[src/rtl/ramoutput_write_arbiter_pkg.sv]
// Shared types and GEMM output RAM geometry for the output write arbiter.
package ramoutput_write_arbiter_pkg;

  typedef enum logic [1:0] {
    ST_IDLE = 2'd0,
    ST_RUN  = 2'd1,
    ST_DONE = 2'd2
  } arb_state_e;

  localparam int GEMM_ADDR_W    = 6;
  localparam int GEMM_ACC_W     = 19;
  localparam int GEMM_OUT_DEPTH = 64;

  function automatic int wrap_inc(input int i, input int n);
    return (i + 1 >= n) ? 0 : i + 1;
  endfunction

endpackage

[src/rtl/ramoutput_write_arbiter_rr_pick2.sv]
// Combinational round-robin picker: first valid requester from ptr_i, plus a
// second one whose address differs from the first (unless only one write remains).
module rr_pick2 #(
  parameter int NUM_REQ = 4,
  parameter int ADDR_W  = 6,
  parameter int IDX_W   = $clog2(NUM_REQ)
) (
  input  logic [NUM_REQ-1:0]        valid_i,
  input  logic [IDX_W-1:0]          ptr_i,
  input  logic [NUM_REQ*ADDR_W-1:0] addr_i,
  input  logic                      last_one_i,
  output logic [IDX_W-1:0]          g1_idx_o,
  output logic                      g1_vld_o,
  output logic [IDX_W-1:0]          g2_idx_o,
  output logic                      g2_vld_o
);

  logic [ADDR_W-1:0] addr_a [NUM_REQ];

  for (genvar i = 0; i < NUM_REQ; i++) begin : g_unpack
    assign addr_a[i] = addr_i[i*ADDR_W +: ADDR_W];
  end

  logic [IDX_W:0]    sum;
  logic [IDX_W-1:0]  idx;
  logic [ADDR_W-1:0] g1_addr;

  always_comb begin
    g1_idx_o = '0;
    g1_vld_o = 1'b0;
    g2_idx_o = '0;
    g2_vld_o = 1'b0;
    g1_addr  = '0;
    sum      = '0;
    idx      = '0;
    for (int k = 0; k < NUM_REQ; k++) begin
      sum = {1'b0, ptr_i} + (IDX_W+1)'(k);
      if (sum >= (IDX_W+1)'(NUM_REQ)) sum = sum - (IDX_W+1)'(NUM_REQ);
      idx = sum[IDX_W-1:0];
      if (valid_i[idx]) begin
        if (!g1_vld_o) begin
          g1_vld_o = 1'b1;
          g1_idx_o = idx;
          g1_addr  = addr_a[idx];
        end else if (!g2_vld_o && !last_one_i && (addr_a[idx] != g1_addr)) begin
          // same-address requester is passed over and simply retries later
          g2_vld_o = 1'b1;
          g2_idx_o = idx;
        end
      end
    end
  end

endmodule

[src/rtl/ramoutput_write_arbiter.sv]
// Shares the dual-write-port GEMM output RAM between NUM_REQ producers,
// committing up to two writes per cycle and counting writes per matrix.
//   state | meaning
//   IDLE  | waiting for start after reset
//   RUN   | granting and committing writes
//   DONE  | TOTAL_WRITES stored, waiting for next start
module ramoutput_write_arbiter
  import ramoutput_write_arbiter_pkg::*;
#(
  parameter int NUM_REQ      = 4,
  parameter int ADDR_W       = GEMM_ADDR_W,
  parameter int DATA_W       = GEMM_ACC_W,
  parameter int TOTAL_WRITES = GEMM_OUT_DEPTH
) (
  input  logic                      clk,
  input  logic                      rst,
  input  logic                      start,
  input  logic [NUM_REQ-1:0]        req_valid,
  output logic [NUM_REQ-1:0]        req_ready,
  input  logic [NUM_REQ*ADDR_W-1:0] req_addr,
  input  logic [NUM_REQ*DATA_W-1:0] req_data,
  output logic                      write_enable,
  output logic [ADDR_W-1:0]         addr_1,
  output logic [ADDR_W-1:0]         addr_2,
  output logic signed [DATA_W-1:0]  mdi_1,
  output logic signed [DATA_W-1:0]  mdi_2,
  output logic                      busy,
  output logic                      done,
  output logic [ADDR_W:0]           write_count
);

  localparam int IDX_W = $clog2(NUM_REQ);
  localparam int CNT_W = ADDR_W + 1;

  arb_state_e               state_q;
  logic [IDX_W-1:0]         rr_ptr_q;
  logic [CNT_W-1:0]         count_q;
  logic                     we_q;
  logic [ADDR_W-1:0]        addr_1_q, addr_2_q;
  logic signed [DATA_W-1:0] mdi_1_q, mdi_2_q;
  logic                     busy_q, done_q;

  logic [ADDR_W-1:0]        addr_a [NUM_REQ];
  logic signed [DATA_W-1:0] data_a [NUM_REQ];

  for (genvar i = 0; i < NUM_REQ; i++) begin : g_unpack
    assign addr_a[i] = req_addr[i*ADDR_W +: ADDR_W];
    assign data_a[i] = req_data[i*DATA_W +: DATA_W];
  end

  logic [NUM_REQ-1:0] pick_valid;
  logic               last_one;
  logic [IDX_W-1:0]   g1_idx, g2_idx, last_idx;
  logic               g1_vld, g2_vld;
  logic [CNT_W-1:0]   count_d;

  // grants only exist in RUN, which keeps req_ready low everywhere else
  assign pick_valid = (state_q == ST_RUN) ? req_valid : '0;
  assign last_one   = ((CNT_W'(TOTAL_WRITES) - count_q) == CNT_W'(1));

  rr_pick2 #(
    .NUM_REQ (NUM_REQ),
    .ADDR_W  (ADDR_W),
    .IDX_W   (IDX_W)
  ) u_pick (
    .valid_i    (pick_valid),
    .ptr_i      (rr_ptr_q),
    .addr_i     (req_addr),
    .last_one_i (last_one),
    .g1_idx_o   (g1_idx),
    .g1_vld_o   (g1_vld),
    .g2_idx_o   (g2_idx),
    .g2_vld_o   (g2_vld)
  );

  always_comb begin
    req_ready = '0;
    if (g1_vld) req_ready[g1_idx] = 1'b1;
    if (g2_vld) req_ready[g2_idx] = 1'b1;
  end

  assign last_idx = g2_vld ? g2_idx : g1_idx;
  assign count_d  = count_q + CNT_W'(g1_vld) + CNT_W'(g2_vld);

  always_ff @(posedge clk or posedge rst) begin
    if (rst) begin
      state_q  <= ST_IDLE;
      rr_ptr_q <= '0;
      count_q  <= '0;
      we_q     <= 1'b0;
      addr_1_q <= '0;
      addr_2_q <= '0;
      mdi_1_q  <= '0;
      mdi_2_q  <= '0;
      busy_q   <= 1'b0;
      done_q   <= 1'b0;
    end else begin
      we_q <= 1'b0;
      case (state_q)
        ST_IDLE, ST_DONE: begin
          if (start) begin
            state_q <= ST_RUN;
            count_q <= '0;
            busy_q  <= 1'b1;
            done_q  <= 1'b0;
          end
        end
        ST_RUN: begin
          if (g1_vld) begin
            we_q     <= 1'b1;
            addr_1_q <= addr_a[g1_idx];
            mdi_1_q  <= data_a[g1_idx];
            // single grant mirrors port 1 so the shared strobe writes one location
            addr_2_q <= g2_vld ? addr_a[g2_idx] : addr_a[g1_idx];
            mdi_2_q  <= g2_vld ? data_a[g2_idx] : data_a[g1_idx];
            count_q  <= count_d;
            rr_ptr_q <= IDX_W'(wrap_inc(int'(last_idx), NUM_REQ));
            if (count_d == CNT_W'(TOTAL_WRITES)) begin
              state_q <= ST_DONE;
              busy_q  <= 1'b0;
              done_q  <= 1'b1;
            end
          end
        end
        default: begin
          state_q <= ST_IDLE;
          busy_q  <= 1'b0;
          done_q  <= 1'b0;
        end
      endcase
    end
  end

  assign write_enable = we_q;
  assign addr_1       = addr_1_q;
  assign addr_2       = addr_2_q;
  assign mdi_1        = mdi_1_q;
  assign mdi_2        = mdi_2_q;
  assign busy         = busy_q;
  assign done         = done_q;
  assign write_count  = count_q;

endmodule

[config.mk]
export PLATFORM = asap7
export DESIGN_NAME = ramoutput_write_arbiter
export DESIGN_NICKNAME = d
export VERILOG_FILES = /design/src/rtl/ramoutput_write_arbiter_pkg.sv /design/src/rtl/ramoutput_write_arbiter_rr_pick2.sv /design/src/rtl/ramoutput_write_arbiter.sv
export SDC_FILE = /design/constraint.sdc
export NUM_CORES = 1
export LEC_CHECK = 0
export BUFFER_PORTS_ARGS = -buffer_cell BUFx2_ASAP7_75t_R
export CAP_MARGIN = 40
export CELL_PAD_IN_SITES_DETAIL_PLACEMENT = 0
export CELL_PAD_IN_SITES_GLOBAL_PLACEMENT = 1
export CORE_MARGIN = 1
export CORE_UTILIZATION = 40
export CORNER = WC
export CTS_BUF_LIST = BUFx8_ASAP7_75t_R
export DETAILED_ROUTE_END_ITERATION = 7
export PLACE_DENSITY = 0.9
export SYNTH_ARGS = -nofsm -noshare
export SYNTH_HDL_FRONTEND = slang
export SYNTH_SLANG_ARGS = --single-unit
[constraint.sdc]
# times in ps, capacitances in fF
create_clock -name clk -period 2280 [get_ports clk]
set_input_delay 684 -clock clk [delete_from_list [all_inputs] [get_ports clk]]
set_output_delay 684 -clock clk [all_outputs]
set_load 1 [all_outputs]
* Word-level counts from Yosys, hierarchy flattened
Cells that the tools add are included.
** Operators by class
- Order comparisons :: 19
- Equal/unequal tests :: 10
- Mux-type cells :: 98
- Reduce and logical (&&, ||, !) cells :: 16
- Bitwise gates (word level) :: 7
- $add $sub $neg :: 11
** Operators with widths (number)
- 2-to-1 mux 6 bit :: 18
- 2-to-1 mux 19 bit :: 5
- binary-select mux 19 bit (select 2 bit) :: 2
- binary-select mux 6 bit (select 2 bit) :: 6
- 2-to-1 mux 2 bit :: 25
- greater-or-equal comparator 3 bit (second input constant) :: 10
- 2-to-1 mux 1 bit :: 27
- less-than comparator 2 x 3 -> 1 bit (second input constant) :: 6
- != test 6 bit :: 3
- NOT 2 -> 3 bit :: 6
- adder 7 x 1 -> 7 bit :: 2
- 2-to-1 mux 7 bit :: 2
- one-hot mux 7 bit (2 select lines) :: 1
- 2-to-1 mux 4 bit :: 3
- binary-select mux 1 bit (select 2 bit) :: 4
- subtractor 2 x 1 -> 2 bit (second input constant) :: 4
- equality test 7 x 1 -> 1 bit (second input constant) :: 1
- equality test 7 bit (second input constant) :: 1
- logical AND 1 bit :: 7
- subtractor 7 bit (first input constant) :: 1
- adder 2 x 1 -> 3 bit (second input constant) :: 2
- adder 2 x 2 -> 3 bit (second input constant) :: 2
- AND reduction 3 bit :: 2
- demux 1 bit (select 2 bit) :: 2
- other kinds (14) :: 19
** Word-level totals
- Input port bits :: 107
- Word-level logic and storage cells :: 171
- Bits in registers :: 64

* Depth between registers and ports, before layout
Gate-level depths: netlist of the first run.
- Word-level depth :: 30
- Depth in mapped cells :: 21

* By module
Synthesis of the first run repeated with hierarchy kept, for this count alone.
** Second synthesis, totals
- Cells, all modules :: 902
- Area, all modules :: 104.655 um^2
** Modules (own cells, without submodules)
- ramoutput_write_arbiter :: cells each 627, times used 1, area each 74.766 um^2
- rr_pick2 :: cells each 275, times used 1, area each 29.889 um^2

* Least setup slack after synthesis of the first run
OpenSTA, ideal clock, no wires.
- Kind :: input -> output
- From :: input port req_valid[2]
- To :: output port req_ready[0]
- Cell stages on the path :: 12
- Arrival time :: 1268.1 ps
- Required time :: 1596.0 ps
- Slack :: 327.9 ps
- Cell sequence :: AND2x2 -> AO21x1 -> AO22x2 -> OA211x2 -> OR4x1 -> OR4x1 -> NAND3x1 -> AND3x1 -> AOI211x1 -> BUFx3 -> AO32x1 -> BUFx2
** Between the ends
- Longest elaborated chain between the ends :: 27
- Elaborated cells between the ends (all ways) :: 66
- Classes of those cells :: order compare: 4; eq/ne: 3; mux: 49; bitwise: 1; reduce/logical: 9
** RTL lines
- from (decl) :: line ramoutput_write_arbiter.sv:18 : input logic [NUM_REQ-1:0] req_valid,
- 2-to-1 mux 4 bit (*) :: line ramoutput_write_arbiter.sv:58 : assign pick_valid = (state_q == ST_RUN) ? req_valid : '0;
- binary-select mux 1 bit (select 2 bit) :: line ramoutput_write_arbiter_rr_pick2.sv:40 : if (valid_i[idx]) begin
- 2-to-1 mux 1 bit (not written as such) :: line ramoutput_write_arbiter_rr_pick2.sv:40
- 2-to-1 mux 6 bit :: line ramoutput_write_arbiter_rr_pick2.sv:40
- != test 6 bit :: line ramoutput_write_arbiter_rr_pick2.sv:45 : end else if (!g2_vld_o && !last_one_i && (addr_a[idx] != g1_addr)) begin
- logical AND 1 bit :: line ramoutput_write_arbiter_rr_pick2.sv:45
- 2-to-1 mux 1 bit :: line ramoutput_write_arbiter_rr_pick2.sv:45
- 2-to-1 mux 1 bit :: line ramoutput_write_arbiter_rr_pick2.sv:41 : if (!g1_vld_o) begin
- [11 not listed]
- 2-to-1 mux 2 bit :: line ramoutput_write_arbiter_rr_pick2.sv:41
- 2-to-1 mux 2 bit :: line ramoutput_write_arbiter_rr_pick2.sv:40
- less-than comparator 2 x 3 -> 1 bit (not written as such) or greater-or-equal comparator 2 x 1 -> 1 bit (tied branches) :: line ramoutput_write_arbiter.sv:79 : if (g2_vld) req_ready[g2_idx] = 1'b1;
- logical AND 1 bit (not written as such) :: line ramoutput_write_arbiter.sv:79
- 2-to-1 mux 1 bit (not written as such) :: line ramoutput_write_arbiter.sv:79
- demux 1 bit (select 2 bit) :: line ramoutput_write_arbiter.sv:79
- bitwise OR 4 bit (no line)
- 2-to-1 mux 4 bit (*) :: line ramoutput_write_arbiter.sv:79
- to (decl) :: line ramoutput_write_arbiter.sv:19 : output logic [NUM_REQ-1:0] req_ready,
Mark *: on every way between the ends. The rest lies on a longest branch, timed or not. The select of a mux whose other input is x is not followed.

* Worst setup path in the final report of the first run
- From :: input port req_valid[0]
- To :: output port req_ready[3]
The elaborated chain is that of the path after synthesis.

==> results of run 1 <==
[kinds of logic after synthesis]
| logic type | count (synthesis) |
|---|---|
| AND/OR/NAND/NOR | 403 |
| other | 1 |
| flip-flops | 62 |
| XOR/XNOR | 1 |
| AO/OA/AOI/OAI | 346 |
| adder cells (fa/ha/maj) | 1 |
| buffers and inverters | 174 |
[worst max-delay path by stage]
stage                            start           end  slack (ps)  cells after the start
after global routing      req_valid[0]  req_ready[3]         107                     14
after floorplan           req_valid[2]  req_ready[0]         328                     12
after global placement    req_valid[0]  req_ready[3]         149                     14
after detailed placement  req_valid[0]  req_ready[3]         137                     14
after CTS                 req_valid[0]  req_ready[3]         136                     14
final                     req_valid[0]  req_ready[3]         128                     14
[flip-flops by register name, indices dropped and copies added, names as in the netlist]
| signal | flops |
|---|---|
| mdi_1 | 19 |
| mdi_2 | 19 |
| addr_1 | 6 |
| write_enable | 1 |
| state_q | 2 |
| addr_2 | 6 |
| write_count | 7 |
| rr_ptr_q | 2 |
[final cells by class]
class | instances | area [um^2] | share of cell area
Clock buffer | 11 | 1.92 | 0.0152
Clock inverter | 4 | 0.262 | 0.00207
Inverter | 88 | 3.94 | 0.0311
Multi-Input combinational cell | 751 | 76.7 | 0.606
Sequential cell | 62 | 23.5 | 0.185
Tap cell | 122 | 3.56 | 0.0281
Tie cell | 62 | 2.71 | 0.0214
Timing Repair Buffer | 190 | 14.1 | 0.111
[routing by layer]
layer / vias to the layer above / share of wire / global-route usage
M1: 3792 / - / -
M2: 5471 / 0.36 / 0.248
M3: 730 / 0.47 / 0.214
M4: 122 / 0.12 / 0.0238
M5: 0 / 0.042 / 0.0315
M6: 0 / 0 / 0
M7: - / 0 / 0
[metrics by stage]
stage / std cells / hold WS, ps / setup slack (ps)
after floorplan: 1049 / 105 / 328
after global placement: 1274 / 102 / 149
after detailed placement: 1275 / 102 / 137
after CTS: 1290 / 103 / 136
after global routing: 1290 / 105 / 107
final: 1290 / 102 / 128
[synthesized netlist by cell type, drive strengths merged (2+ instances only)]
| master | n |
|---|---|
| NOR2 | 8 |
| OA21 | 81 |
| AND3 | 128 |
| NAND3 | 3 |
| AO21 | 138 |
| AO22 | 9 |
| OAI21 | 3 |
| AOI21 | 32 |
| NAND2 | 28 |
| OA211 | 29 |
| AO211 | 4 |
| OA31 | 34 |
| BUF | 86 |
| AND2 | 129 |
| AOI22 | 4 |
| OR3 | 66 |
| AO31 | 3 |
| AOI211 | 2 |
| AND4 | 20 |
| AO32 | 2 |
| DFFASRHQN | 62 |
| NOR3 | 3 |
| OR2 | 3 |
| INV | 88 |
| OR4 | 15 |
| OAI22 | 2 |
[worst reg2reg max path: cells and delay by family, from the launching register on]
| kind | cells | stage delay (ps) |
|---|---|---|
| AOI/OAI and AO/OA | 6 | 380 |
| and+or+nand+nor | 7 | 343 |
| buffers and inverters | 5 | 520 |
| adders and majority gates | 1 | 117 |
| DFF | 1 | 80 |
==> summary.md, run 1 <==
| Metric | Value |
|---|---|
| Final Critical Period | 2152 ps |
| Largest net degree at the start of global routing | 66 |
| R2R setup slack | 834 ps |
| Yosys top cell by area | DFFASRHQNx1 |
| Cells along the critical path | BUFx2 -> AND2x2 -> AO21x1 -> AO22x2 -> BUFx2 -> OA211x2 -> NOR2x1 -> OR4x1 -> AND3x1 -> AO211x2 -> AND2x2 -> AND2x2 -> AO21x1 -> BUFx2 |
| I/O pins | 171 |
| Simple-gate share of the synthesized area | 0.326 |
| MaxCap Viol Count | 0 |
| Postcts setup bufs | 0 |
| Mean post-synth cell area | 0.112 um^2 |
| Register area share after synthesis | 0.211 |
| Slowest Stage Delay on Critical Path | 92 ps |
| Critical hold path startpoint | mdi_1[8] |
| Fmax | 465 MHz |
| DPL Wire Length | 2260 um |
| Final max-slew violation count | 0 |
| Req. time, crit path | 1596 ps |
| First DRT Iteration DRCs | 178 |
| Fin util | 0.463 |
| Mapped Cells | 988 |
| CP Buf/Inv Count | 3 |
| Status | finished clean |
| Post-placement cell area | 125 um^2 |
| Drt pass-1 iters | 4 |
| Core ar. | 274 um^2 |
| Vias in the first global route | 9046 |
| Flops & latches, synth | 62 |
| TritonCTS clock tree | done |
| Post-synth cell types | 39 |
| Vias after detailed routing | 10100 |
| Commonest non-fill, non-tap cell in the layout | BUFx2 |
| Hold Crit Class | flop to flop |
| Worst flop-to-flop path startpoint | rr_ptr_q[0] |
| First-pass GRT wire length | 4700 um |
| DRC viols | 0 |
| Clock Sinks | 62 |
| Post-synth top flop | DFFASRHQNx1 |
| RSZ-0062 raised after global routing | false |
| Hold_buf cts | 0 |
| Worst Path Class, Setup | input port to primary output |
| Total grt overflow | 0 |
| Worst-Margin Slew | 252 ps |
| FP Rows | 61 |
| Hold Path End | mdi_1[8] |
| Crit Reg-Reg Endpoint | state_q[0] |
| Routed M4 length | 388 um |
| Fill cells | 1482 |
| Syn. warnings | 1 |
| Startpoint Class | input port |
| Post-DR wirelength/cell | 2.44 um |
| Reg clk slew, reported paths | 22 ps |
| Final instance area | 127 um^2 |
| Critical Path AT | 1468 ps |
| Final setup violation count | 0 |
| Setup Skew | 5.54 ps |
| Post-Syn Area | 111 um^2 |
| Largest family of logic cells by synthesized area | compound AO/OA/AOI/OAI gates |
| Largest cells by area after synthesis | DFFASRHQNx1 (21%), AO21x1 (11%), AND2x2 (10%), AND3x1 (10%), OA21x2 (7.4%) |
| Clk Latency, worst-skew pair | 78 ps |
| Initial Util | 0.406 |
| Remaining antenna violation count | 0 |
| H-tree Lvls | 3 |
| Area Growth Syn to Fin | 14.0% |
| Clock Path Buffers | 2 |
| Overall Global Routing Usage | 0.106 |
| WL M2 | 1130 um |
| Chip Width | 18.7 um |
| Top delay family on crit path | compound AO/OA/AOI/OAI gates |
| IO buf count | 170 |
| Via-to-Cell Ratio | 7.84 |
| Max-slew headroom | 0.212 |
| CTS Buf Count | 9 |
| Hold Path Cell Cnt | 2 |
| Slowest stage cell, crit path | AND2x2 |
| Routed wire length | 3140 um |
| R2R depth | 19 |
| Area share of the largest cell type after synthesis | 0.211 |
| Final worst path period share | 0.944 |
| Commonest non-fill, non-tap cells in the layout | BUFx2 (186), AO21x1 (136), AND2x2 (129) |
| Share of cells above drive strength 1 | 0.429 |
| Nets@finish | 1272 |
| Number of gates resized after CTS | 0 |
| Crit path max fanout | 19 |
| Adder-Cell Fraction of Synth Area | 0.00184 |
| Ant. Diodes | 0 |
| CP Capture Type | primary output |
| Post-synthesis compound-gate area fraction | 0.361 |
| Die Ht | 18.7 um |
| DR WL M3 | 1490 um |
| Clk Tree Root Cell | BUFx8 |
| RePlAce Congestion | 0.609 |
| Ys async rst share | 1.00 |
| Die area | 349 um^2 |
| Final hold violations | 0 |
| XOR/XNOR Fraction of Synth Area | 0.00144 |
| Setup TNS | 0 ps |
Power of run 1 is left out: the tool's default activity adds up to more than one toggle a clock period on the data nets, which glitch-free logic cannot reach.
==> inputs of run 2 (changes only) <==
ABC_AREA = 1   (was not set)
PLACE_DENSITY = 0.89   (was 0.9)
==> run 2 against run 1 <==
- non-clock buffer count decreased by 6
- first-iteration DRC count rose by 7.9%
- register-to-register slack better by 220 ps
- sequential share of layout area up 0.37 points
- largest cell class unchanged
- routed wire length shrank 13%
- synthesized cell count fell by 9.0%
- sequential cell count unchanged
- clock skew shrank 0.78 ps
- hold slack got worse by 1.5 ps
- via count shrank 13%
- critical path type unchanged
- synthesized area decreased by 3.7%
- core utilization rose by 0.76 points
==> summary.md, run 2 <==
| Metric | Value |
|---|---|
| Status | finished clean |
| Number of gates resized after CTS | 0 |
| Crit path from | req_valid[3] |
| Final hold violations | 0 |
| DRC viols | 0 |
| Chip Width | 18.4 um |
| Post-DR wirelength/cell | 2.25 um |
| Post-synth top flop | DFFASRHQNx1 |
| Fill cells | 1450 |
| Mean post-synth cell area | 0.119 um^2 |
| Post-synth cell types | 36 |
| Mapped Cells | 899 |
| DR WL M3 | 1250 um |
| Clk Tree Root Cell | BUFx8 |
| Area Growth Syn to Fin | 16.1% |
| Vias in the first global route | 7998 |
| Largest cells by area after synthesis | DFFASRHQNx1 (22%), NAND2x1 (14%), OAI21x1 (8.9%), AOI21x1 (7.4%), AO21x1 (6.5%) |
| RSZ-0062 raised after global routing | false |
| Via-to-Cell Ratio | 7.17 |
| Top cells by count, synth | NAND2x1 (175), INVx1 (111), OAI21x1 (82), AO21x1 (80), AOI21x1 (68) |
| Final setup violation count | 0 |
| Area share of the largest cell type after synthesis | 0.220 |
| Post-Syn Area | 107 um^2 |
| Final max-slew violation count | 0 |
| Worst flop-to-flop path startpoint | rr_ptr_q[1] |
| Commonest non-fill, non-tap cell in the layout | BUFx2 |
| Routed wire length | 2750 um |
| Commonest non-fill, non-tap cells in the layout | BUFx2 (179), NAND2x1 (175), INVx1 (109) |
| Drt pass-1 iters | 4 |
| Core ar. | 264 um^2 |
| Startpoint Class | input port |
| Worst setup path endpoint | req_ready[0] |
| Crit Reg-Reg Endpoint | state_q[1] |
| IO buf count | 170 |
| Postcts setup bufs | 0 |
| Req. time, crit path | 1596 ps |
| Initial Util | 0.405 |
| Hold Crit Class | flop to flop |
| Yosys top cell by area | DFFASRHQNx1 |
| First DRT Iteration DRCs | 192 |
| Clock Path Buffers | 2 |
| Clk Latency, worst-skew pair | 78 ps |
| Worst-Margin Slew | 279 ps |
| Ant. Diodes | 0 |
| Register area share after synthesis | 0.220 |
| Setup Skew | 4.76 ps |
| Critical Path AT | 1391 ps |
| Ys async rst share | 1.00 |
| DPL Wire Length | 2060 um |
| Flops & latches, synth | 62 |
| Crit path max fanout | 11 |
| Largest net degree at the start of global routing | 76 |
| Hold_buf cts | 0 |
| Hold Path Cell Cnt | 1 |
| Overall Global Routing Usage | 0.0969 |
| Vias after detailed routing | 8778 |
| Total grt overflow | 0 |
| TritonCTS clock tree | done |
| Max-slew headroom | 0.127 |
| CTS Buf Count | 9 |
| Die Ht | 18.4 um |
| Fmax | 482 MHz |
| Syn. warnings | 1 |
| H-tree Lvls | 3 |
| Final Critical Period | 2075 ps |
| Routed M4 length | 303 um |
| R2R depth | 19 |
| Reg clk slew, reported paths | 24 ps |
| Share of cells above drive strength 1 | 0.254 |
| Final worst path period share | 0.910 |
| I/O pins | 171 |
| RePlAce Congestion | 0.559 |
| Most numerous cell in the Yosys netlist | NAND2x1 |
| WL M2 | 1100 um |
| Remaining antenna violation count | 0 |
| FP Rows | 60 |
| Die area | 337 um^2 |
| First-pass GRT wire length | 4220 um |
| R2R setup slack | 1050 ps |
| MaxCap Viol Count | 0 |
| Clock Sinks | 62 |
| Worst Path Class, Setup | input port to primary output |
| CP Capture Type | primary output |
| Setup TNS | 0 ps |
| Nets@finish | 1208 |
[run 2: worst max-delay path, cell delays in order]
cell	delay, ps
BUFx2	28
INVx1	24
OAI21x1	34
NAND3x2	40
NAND2x2	61
NOR3x1	91
NAND2x1	59
AOI21x1	25
NOR2x1	25
NOR3x1	28
AOI21x1	40
AOI21x1	34
NAND2x1	32
OAI21x1	76
AO32x1	69
BUFx2	33
[run 2: per-stage QoR]
stage	hold WS [ps]	instances	worst slack (ps)	area (um^2)	utilization
after floorplan	92.7	960	328	110	-
after global placement	100	1209	214	122	0.462
after detailed placement	98.6	1209	204	122	0.462
after CTS	99.9	1225	203	124	0.470
after global routing	102	1225	163	124	0.470
final	101	1225	205	124	0.470
[run 2: cell families (layout without fill, tap and decap cells)]
| group | Yosys count | count (layout) | synth area share |
|---|---|---|---|
| xor gates and xnor gates | 24 | 24 | 0.0361 |
| other | 1 | 62 | 0.000409 |
| buffers and inverters | 170 | 315 | 0.0928 |
| DFF | 62 | 62 | 0.220 |
| AOI/OAI and AO/OA | 295 | 295 | 0.325 |
| adders and majority gates | 1 | 1 | 0.00191 |
| and+or+nand+nor | 346 | 346 | 0.325 |
[run 2: area by class of cell]
class	count	area, um^2	area share
Clock inverter	7	0.598	0.00481
Timing Repair Buffer	184	13.6	0.110
Multi-Input combinational cell	666	73.5	0.592
Tie cell	62	2.71	0.0218
Sequential cell	62	23.5	0.189
Tap cell	120	3.50	0.0282
Clock buffer	9	1.57	0.0127
Inverter	115	5.19	0.0418
[run 2: worst min path at each step]
| stage | startpoint | to |
|---|---|---|
| 5_1_grt | write_count[6] | write_count[6] |
| 4_1_cts | write_count[6] | write_count[6] |
| 3_5_place_dp | write_count[6] | write_count[6] |
| 6_report | write_count[6] | write_count[6] |
| 3_3_place_gp | write_count[6] | write_count[6] |
| 2_1_floorplan | write_count[6] | write_count[6] |
[run 2: metal layers]
layer / global-route usage / up-vias / part of all wire
M6: 0 / 2 / 0
M1: - / 3309 / -
M3: 0.182 / 551 / 0.46
M2: 0.243 / 4834 / 0.40
M5: 0.0242 / 4 / 0.033
M7: 0 / - / 0
M4: 0.0267 / 78 / 0.11
Power of run 2 is left out for the same reason.
